$ cat config.mk
export PLATFORM = ihp-sg13g2
export DESIGN_NAME = multicycle_sequencer
export DESIGN_NICKNAME = d
export VERILOG_FILES = /design/src/rtl/core_pkg.sv /design/src/rtl/mem_wait_timer.sv /design/src/rtl/multicycle_sequencer.sv
export SDC_FILE = /design/constraint.sdc
export NUM_CORES = 1
export LEC_CHECK = 0
export BUFFER_PORTS_ARGS = -buffer_cell sg13g2_buf_2
export CELL_PAD_IN_SITES_DETAIL_PLACEMENT = 1
export CELL_PAD_IN_SITES_GLOBAL_PLACEMENT = 1
export CORE_AREA = 20 20 83 86
export DETAILED_ROUTE_END_ITERATION = 16
export DIE_AREA = 0 0 103 106
export PLACE_DENSITY_LB_ADDON = 0.12
export SETUP_SLACK_MARGIN = 0.05
export SYNTH_ARGS = -nofsm -noshare
export SYNTH_HDL_FRONTEND = slang
export SYNTH_HIERARCHICAL = 1
export SYNTH_SLANG_ARGS = --single-unit
$ cat constraint.sdc
create_clock -name clk -period 2.5 [get_ports clk]
set_input_delay 0.5 -clock clk [delete_from_list [all_inputs] [get_ports clk]]
set_output_delay 0.5 -clock clk [all_outputs]
set_load 0.005 [all_outputs]
$ cat src/rtl/core_pkg.sv
// rtl/core_pkg.sv - opcode, instruction class, ALU op, state and trap encodings for the sequencer
package core_pkg;

   localparam logic [6:0] OP_R      = 7'b0110011;
   localparam logic [6:0] OP_LOAD   = 7'b0000011;
   localparam logic [6:0] OP_STORE  = 7'b0100011;
   localparam logic [6:0] OP_OPIMM  = 7'b0010011;
   localparam logic [6:0] OP_BRANCH = 7'b1100011;

   localparam logic [1:0] ALU_ADD    = 2'b00;
   localparam logic [1:0] ALU_BRANCH = 2'b01;
   localparam logic [1:0] ALU_RTYPE  = 2'b10;
   localparam logic [1:0] ALU_ITYPE  = 2'b11;

   localparam logic [1:0] TRAP_NONE    = 2'b00;
   localparam logic [1:0] TRAP_ILLEGAL = 2'b01;
   localparam logic [1:0] TRAP_TIMEOUT = 2'b10;

   typedef enum logic [2:0] {
      CLS_R, CLS_LOAD, CLS_STORE, CLS_OPIMM, CLS_BRANCH
   } instrClassT;

   typedef enum logic [2:0] {
      ST_FETCH, ST_DECODE, ST_EXEC, ST_MEM, ST_WB, ST_TRAP
   } seqStateT;

   typedef struct packed {
      logic       legal;
      instrClassT cls;
   } decodeT;

   function automatic decodeT decodeOpcode(logic [6:0] op);
      decodeT d;
      d.legal = 1'b1;
      d.cls   = CLS_R;
      case (op)
         OP_R:      d.cls = CLS_R;
         OP_LOAD:   d.cls = CLS_LOAD;
         OP_STORE:  d.cls = CLS_STORE;
         OP_OPIMM:  d.cls = CLS_OPIMM;
         OP_BRANCH: d.cls = CLS_BRANCH;
         default:   d.legal = 1'b0;
      endcase
      return d;
   endfunction

   function automatic logic [1:0] aluOpFor(instrClassT c);
      case (c)
         CLS_R:      return ALU_RTYPE;
         CLS_OPIMM:  return ALU_ITYPE;
         CLS_BRANCH: return ALU_BRANCH;
         default:    return ALU_ADD;
      endcase
   endfunction

   // Loads and stores use the immediate for address generation.
   function automatic logic aluSrcFor(instrClassT c);
      return (c == CLS_OPIMM) || (c == CLS_LOAD) || (c == CLS_STORE);
   endfunction

endpackage

$ cat src/rtl/mem_wait_timer.sv
// rtl/mem_wait_timer.sv - counts memory wait cycles and flags the one that reaches LIMIT
module mem_wait_timer #(
   parameter int LIMIT = 16
) (
   input  logic clk,
   input  logic rst,
   input  logic clear,
   input  logic waiting,
   output logic expired
);

   localparam int W = $clog2(LIMIT + 1);

   logic [W-1:0] waitCount;

   always_ff @(posedge clk) begin
      if (rst || clear) begin
         waitCount <= '0;
      end else if (waiting) begin
         waitCount <= waitCount + 1'b1;
      end
   end

   // Combinational so the LIMIT-th wait cycle itself steers the FSM into TRAP.
   assign expired = waiting && (waitCount == W'(LIMIT - 1));

endmodule

$ cat src/rtl/multicycle_sequencer.sv
// rtl/multicycle_sequencer.sv - FETCH/DECODE/EXEC/MEM/WB sequencer for the RV32 core
// SEQ_MEM_TIMEOUT_EN: bound imem/dmem waits by MEM_TIMEOUT cycles, trapping with cause 10.
module multicycle_sequencer
   import core_pkg::*;
#(
   parameter int MEM_TIMEOUT = 16
) (
   input  logic       clk,
   input  logic       rst,
   input  logic [6:0] opcode,
   input  logic       stall,
   input  logic       branch_taken,
   output logic       imem_req,
   input  logic       imem_ready,
   output logic       dmem_req,
   output logic       dmem_we,
   input  logic       dmem_ready,
   output logic       ir_we,
   output logic       pc_we,
   output logic       pc_src,
   output logic [1:0] alu_op,
   output logic       alu_src,
   output logic       reg_we,
   output logic       mem_to_reg,
   output logic       instr_retired,
   output logic [1:0] trap_cause
);

   seqStateT   state, stateNext;
   instrClassT instrClass;
   logic [1:0] trapCause;
   decodeT     dec;
   logic       timeoutHit;
   logic       memWaiting;

   assign dec = decodeOpcode(opcode);

   // Derived from state rather than the request outputs to keep the timer out of a comb loop.
   assign memWaiting = ((state == ST_FETCH) && !stall && !imem_ready) ||
                       ((state == ST_MEM) && !dmem_ready);

`ifdef SEQ_MEM_TIMEOUT_EN
   mem_wait_timer #(
      .LIMIT(MEM_TIMEOUT)
   ) u_mem_wait_timer (
      .clk    (clk),
      .rst    (rst),
      .clear  (stateNext != state),
      .waiting(memWaiting),
      .expired(timeoutHit)
   );
`else
   // Timer compiled out: waits are unbounded.
   assign timeoutHit = 1'b0 && memWaiting && (MEM_TIMEOUT > 0);
`endif

   always_ff @(posedge clk) begin
      if (rst) begin
         state      <= ST_FETCH;
         instrClass <= CLS_R;
         trapCause  <= TRAP_NONE;
      end else begin
         state <= stateNext;
         if (state == ST_DECODE) begin
            instrClass <= dec.cls;
         end
         if ((state == ST_DECODE) && !dec.legal) begin
            trapCause <= TRAP_ILLEGAL;
         end else if (timeoutHit) begin
            trapCause <= TRAP_TIMEOUT;
         end
      end
   end

   always_comb begin
      stateNext     = state;
      imem_req      = 1'b0;
      dmem_req      = 1'b0;
      dmem_we       = 1'b0;
      ir_we         = 1'b0;
      pc_we         = 1'b0;
      pc_src        = 1'b0;
      alu_op        = ALU_ADD;
      alu_src       = 1'b0;
      reg_we        = 1'b0;
      mem_to_reg    = 1'b0;
      instr_retired = 1'b0;
      trap_cause    = trapCause;

      case (state)
         ST_FETCH: begin
            if (!stall) begin
               imem_req = 1'b1;
               if (imem_ready) begin
                  ir_we     = 1'b1;
                  stateNext = ST_DECODE;
               end else if (timeoutHit) begin
                  stateNext = ST_TRAP;
               end
            end
         end
         ST_DECODE: begin
            stateNext = dec.legal ? ST_EXEC : ST_TRAP;
         end
         ST_EXEC: begin
            alu_op  = aluOpFor(instrClass);
            alu_src = aluSrcFor(instrClass);
            case (instrClass)
               CLS_BRANCH: begin
                  pc_we         = 1'b1;
                  pc_src        = branch_taken;
                  instr_retired = 1'b1;
                  stateNext     = ST_FETCH;
               end
               CLS_LOAD, CLS_STORE: stateNext = ST_MEM;
               default:             stateNext = ST_WB;
            endcase
         end
         ST_MEM: begin
            dmem_req = 1'b1;
            dmem_we  = (instrClass == CLS_STORE);
            alu_op   = aluOpFor(instrClass);
            alu_src  = aluSrcFor(instrClass);
            if (dmem_ready) begin
               if (instrClass == CLS_STORE) begin
                  pc_we         = 1'b1;
                  instr_retired = 1'b1;
                  stateNext     = ST_FETCH;
               end else begin
                  stateNext = ST_WB;
               end
            end else if (timeoutHit) begin
               stateNext = ST_TRAP;
            end
         end
         ST_WB: begin
            reg_we        = 1'b1;
            mem_to_reg    = (instrClass == CLS_LOAD);
            pc_we         = 1'b1;
            instr_retired = 1'b1;
            stateNext     = ST_FETCH;
         end
         ST_TRAP: begin
            stateNext = ST_TRAP;
         end
         default: stateNext = ST_FETCH;
      endcase

      // Reset silences every strobe immediately so an aborted instruction never commits.
      if (rst) begin
         imem_req      = 1'b0;
         dmem_req      = 1'b0;
         dmem_we       = 1'b0;
         ir_we         = 1'b0;
         pc_we         = 1'b0;
         pc_src        = 1'b0;
         alu_op        = ALU_ADD;
         alu_src       = 1'b0;
         reg_we        = 1'b0;
         mem_to_reg    = 1'b0;
         instr_retired = 1'b0;
         trap_cause    = TRAP_NONE;
      end
   end

endmodule

==> results of run 1 <==
[layout by cell type (no fill, tap or decap), types with 2 or more instances in the layout]
cell	count
inv_1	8
nor4_1	6
nand3_1	2
a21oi_1	10
buf_2	28
or2_1	3
o21ai_1	4
dfrbpq_1	7
a21o_1	2
xnor2_1	3
nand3b_1	2
nand2b_1	4
nor2b_1	4
nand2_1	2
tiehi	7
nand2b_2	3
nor3_1	3
buf_1	3
nor2_1	9
and2_1	2
[logic make-up (layout without fill, tap and decap cells)]
logic type	count (synthesis)	count (layout)	share of synthesized area [%]
AO/OA/AOI/OAI	16	16	14.7
XOR/XNOR	3	3	4.20
buffers and inverters	10	39	6.48
flip-flops	7	7	33.1
other	2	8	1.40
AND/OR/NAND/NOR	43	43	40.1
[report_power, final]
part / internal, mW / switching (mW) / total, mW
Sequential: 0.172 / 0.0107 / 0.183
Clock: 0.0249 / 0.0283 / 0.0534
Combinational: 0.0461 / 0.0518 / 0.0979
Total: 0.243 / 0.0908 / 0.334
[registers in the layout, summed over array words and instances, names as in the netlist]
name / cells
instrClass: 3
state: 3
trapCause: 1
[path summary, 6_finish.rpt]
| kind | slack [ns] | start | to | cells past startpoint |
|---|---|---|---|---|
| hold / removal | 0.28 | trapCause[0] | trapCause[0] | 2 |
| setup / recovery | 0.84 | rst | mem_to_reg | 6 |
| setup reg to reg | 1.50 | state[0] | instrClass[1] | 5 |
| hold reg to reg | 0.28 | trapCause[0] | trapCause[0] | 2 |
[metrics by stage]
| step | instances | power, mW | hold WS (ns) | util [%] |
|---|---|---|---|---|
| after global routing | 116 | 0.357 | 0.303 | 35.3 |
| after floorplan | 87 | 0.248 | 0.258 | - |
| after global placement | 112 | 0.284 | 0.273 | 34.4 |
| final | 116 | 0.334 | 0.283 | 35.3 |
| after detailed placement | 112 | 0.284 | 0.276 | 34.4 |
| after CTS | 116 | 0.339 | 0.290 | 35.3 |
[area by class of cell]
cell class / count / share of cell area [%]
inverter: 7 / 2.86
timing repair buffer: 28 / 18.7
tie: 8 / 4.36
multi-input combinational: 62 / 45.9
clock inverter: 1 / 0.409
clock buffer: 3 / 2.04
sequential: 7 / 25.7
[worst max-delay path: stages]
cell and delay, ns:
buf_2 0.06, buf_1 0.14, nor2_1 0.09, nand2_1 0.11, nor4_1 0.14, buf_2 0.12
[layer usage]
layer | vias up | routed length, um | global-route usage (%)
Metal1 | 337 | - | -
Metal2 | 273 | 1290 | 8.87
Metal3 | 4 | 1360 | 6.06
Metal4 | 0 | 13 | 0
Metal5 | - | 0 | 0
==> flow_metrics.py, run 1 <==
metrics = {
    "die": {
        "initial_core_util_pct": 27.5,
        "io_pins": 27,
        "tapCellCount": 0,
        "rows": 16,
        "die_area_um2": 10900,
        "core_area_um2": 3770,
        "fp.dieW_um": 103,
        "die_h_um": 106,
    },
    "sta": {
        "fin_skew_ns": 0.00849,
        "fin_ws_ns": 0.841,
        "worstMarginPinSlew_ns": 0.188,
        "finalHoldViolations": 0,
        "finalSetupViolCount": 0,
        "fin_tns_setup_ns": 0,
        "timing.final.crit_share_pct": 66.4,
        "clock.fmax_mhz": 603,
        "fin_crit_ns": 1.66,
        "slew_headroom_pct": 92.5,
        "rsz0062_at_grt": "no",
        "drv_fanout": 0,
        "finalMaxSlewViolations": 0,
    },
    "placed_design": {
        "place_area_um2": 1300,
        "portBuffers": 25,
        "place_hpwl_mm": 2.22,
        "routabilityCongestion": 0.534,
        "place_ws_ns": 0.819,
    },
    "final_layout": {
        "antennaDiodeCount": 0,
        "fill_cells": 308,
        "multiInputGateArea_um2": 611,
        "drive_gt1_share_pct": 28.4,
        "area_growth_pct": 28.5,
        "seqCellArea_um2": 343,
        "fin_nets": 130,
        "stdcell_area_um2": 1330,
    },
    "route": {
        "detail-route-antenna-nets": 0,
        "totalWireLength_mm": 2.67,
        "vias_per_cell": 5.29,
        "drt_iter0_drc": 24,
        "drc": 0,
        "wl_per_cell_um": 23.0,
        "vias": 614,
        "dr.pass1.iters": 4,
    },
    "logic_synthesis": {
        "yosysMostFrequentCell": "a21oi_1",
        "synthTopCellsByArea": "dfrbpq_1 33%, a21oi_1 8.8%, nor2_1 6.3%, nor4_1 6.3%, nand2b_2 4.2%",
        "synth-seq-cells": 7,
        "yosysWarnings": 3,
        "synth_area_leader_cell": "dfrbpq_1",
        "synth_area_per_cell_um2": 12.8,
        "yosysTopAreaCellShare_pct": 33.1,
        "netlist_area_um2": 1040,
        "synthTopCellsByCount": "10 x a21oi_1, 9 x nor2_1, 7 x dfrbpq_1, 7 x inv_1, 6 x nor4_1",
        "synth_ff_type": "dfrbpq_1",
        "synth_cells": 81,
        "synth-seq-area-share_pct": 33.1,
        "yosys.cell_types.count": 24,
    },
    "setup_path": {
        "worstSetupPathType": "input pin to output port",
        "crit_required_ns": 2.00,
        "worst_ep_arrival_time_ns": 1.16,
        "cp-start-kind": "input pin",
        "cp_max_fo": 8,
        "endpoint_kind": "output port",
    },
    "grt": {
        "grt_use_total_pct": 3.63,
        "antenna_found_initial": 0,
        "overflow": 0,
        "grt_max_degree": 9,
        "grt_pass1_vias": 700,
        "grt_pass1_wl_mm": 4.17,
    },
    "job": {
        "maxCapViolations": 0,
    },
    "clock_network": {
        "postCtsSetupBuffers": 0,
        "postCtsHoldBufs": 0,
        "cts_tree": "built",
        "cts-root-buf": "buf_2",
        "worstSkewPairLatency_ns": 0.16,
        "clk_pin_slew_worst_paths_ns": 0.04,
        "cts_buffer_depth": 2,
        "cts_resized": 0,
        "cts_num_sinks": 7,
        "htreeDepth": 1,
        "cts_buffers": 3,
    },
    "status": {
        "status": "completed",
    },
    "pwr": {
        "p_per_area_nw_per_um2": 251,
        "cellLeakagePower_nw": 144,
        "ir_worst_vdd_uv": 3530,
    },
    "worst_hold_path": {
        "hold_class": "register to register",
    },
}
No activity file was read; power rests on OpenSTA's default activity.
==> run 2, diff against run 1 <==
==> constraint.sdc (replaced) <==
create_clock -name clk -period 1.7 [get_ports clk]
set_input_delay 0.34 -clock clk [delete_from_list [all_inputs] [get_ports clk]]
set_output_delay 0.34 -clock clk [all_outputs]
set_load 0.005 [all_outputs]
==> run 2 against run 1 <==
Compared with the run above: sequential cell count is the same; die area is the same; non-clock buffer count is the same; clock-buffer cell count is the same; largest power group unchanged.
==> flow_metrics.py, run 2 (same netlist as run 1, synthesis figures left out) <==
metrics = {
    "grt": {
        "antenna_found_initial": 0,
        "grt_use_total_pct": 3.63,
        "grt_pass1_vias": 703,
        "grt_max_degree": 9,
        "overflow": 0,
        "grt_pass1_wl_mm": 4.17,
    },
    "final_layout": {
        "layout.cells.most_common": "buf_2",
        "fill_cells": 309,
        "fin_cells": 116,
        "area_growth_pct": 28.5,
        "drive_gt1_share_pct": 28.4,
        "fin_nets": 130,
        "fin_util_pct": 35.3,
        "antennaDiodeCount": 0,
        "top_regs": "instrClass x3, state x3, trapCause x1",
        "final_cell_mix": "28 x buf_2, 10 x a21oi_1, 9 x nor2_1",
        "stdcell_area_um2": 1330,
    },
    "setup_path": {
        "path_buf_inv": 1,
        "r2r_start": "state[0]",
        "cp_num_cells": 6,
        "worstSetupPathType": "register to output port",
        "reg2reg_to": "instrClass[1]",
        "slowest_delay_ns": 0.24,
        "r2r_slack_ns": 0.70,
        "cpLargestDelayFamily": "simple AND/OR/NAND/NOR gates",
        "worst_ep_arrival_time_ns": 1.07,
        "crit_required_ns": 1.36,
        "cp_cell_sequence": "nand2b_2 > nand2b_2 > nor2_2 > and3_1 > a21o_1 > buf_2",
        "endpoint_kind": "output port",
        "r2r_cells": 5,
        "cp-start-kind": "register",
        "cp_slowest_cell": "dfrbpq_1",
        "crit_top_cell": "nand2b_2",
        "cp_max_fo": 6,
    },
    "sta": {
        "fin_skew_ns": 0.00664,
        "finalMaxSlewViolations": 0,
        "drv_fanout": 0,
        "clock.fmax_mhz": 711,
        "fin_tns_setup_ns": 0,
        "timing.final.crit_share_pct": 82.7,
        "whs_ns": 0.285,
        "finalHoldViolations": 0,
        "finalSetupViolCount": 0,
        "slew_headroom_pct": 92.5,
        "worstMarginPinSlew_ns": 0.188,
        "rsz0062_at_grt": "no",
        "fin_ws_ns": 0.293,
        "fin_crit_ns": 1.41,
    },
    "route": {
        "vias_per_cell": 5.29,
        "totalWireLength_mm": 2.67,
        "drc": 0,
        "vias": 614,
        "wl_per_cell_um": 23.0,
        "dr.pass1.iters": 4,
        "drt_iter0_drc": 26,
        "detail-route-antenna-nets": 0,
    },
    "clock_network": {
        "cts_buffers": 3,
        "cts_tree": "built",
        "cts_resized": 0,
        "postCtsHoldBufs": 0,
        "cts-root-buf": "buf_2",
        "worstSkewPairLatency_ns": 0.16,
        "clk_pin_slew_worst_paths_ns": 0.05,
        "cts_num_sinks": 7,
        "htreeDepth": 1,
        "cts_buffer_depth": 2,
        "postCtsSetupBuffers": 0,
    },
    "pwr": {
        "total_power_uw": 493,
        "cellLeakagePower_nw": 143,
        "ir_worst_vdd_uv": 5100,
        "p_per_area_nw_per_um2": 370,
    },
    "placed_design": {
        "placed_cells": 112,
        "place_hpwl_mm": 2.22,
        "portBuffers": 25,
        "routabilityCongestion": 0.534,
        "place_ws_ns": 0.339,
        "place_area_um2": 1300,
    },
    "die": {
        "die_area_um2": 10900,
        "rows": 16,
        "io_pins": 27,
        "core_area_um2": 3770,
        "fp.dieW_um": 103,
        "die_h_um": 106,
        "initial_core_util_pct": 27.5,
        "tapCellCount": 0,
    },
    "worst_hold_path": {
        "hold_path_end": "trapCause[0]",
        "hold_class": "register to register",
        "hold_start": "trapCause[0]",
        "worst_hold_path.num_cells": 2,
    },
    "status": {
        "status": "completed",
    },
    "job": {
        "maxCapViolations": 0,
    },
}
## run 2: where the power goes
part	internal (mW)	switching, mW
clock network	0.0367	0.0425
registers	0.254	0.0158
logic	0.0678	0.0761
## run 2: cell type report
type / instances / area [um2] / area share (%)
flip-flops and latches: 7 / 343 / 25.7
clock buffers: 3 / 27.2 / 2.04
tie cells: 8 / 58.1 / 4.36
multi-input cells: 62 / 611 / 45.9
inverters: 7 / 38.1 / 2.86
repair buffers: 28 / 249 / 18.7
clock inverters: 1 / 5.44 / 0.409
## run 2: worst min-delay path, stage by stage, from the launching register on
cell and delay (ns):
dfrbpq_1 0.18, a21oi_1 0.04, nor2_1 0.03
## run 2: routing by layer
layer	routed length (um)	share of wire, %	vias up	global-route usage [%]
Metal2	1300	49	273	8.87
Metal5	0	0	-	0
Metal3	1360	51	4	6.06
Metal1	-	-	337	-
Metal4	12	0.45	0	0
## run 2: how the worst max path moves through the flow
stage / endpoint / start / slack, ns
2_1_floorplan: pc_we / state[2] / 0.50
3_3_place_gp: mem_to_reg / rst / 0.35
3_5_place_dp: mem_to_reg / rst / 0.34
4_1_cts: instr_retired / state[1] / 0.27
5_1_grt: pc_we / state[1] / 0.18
6_report: pc_we / state[1] / 0.29
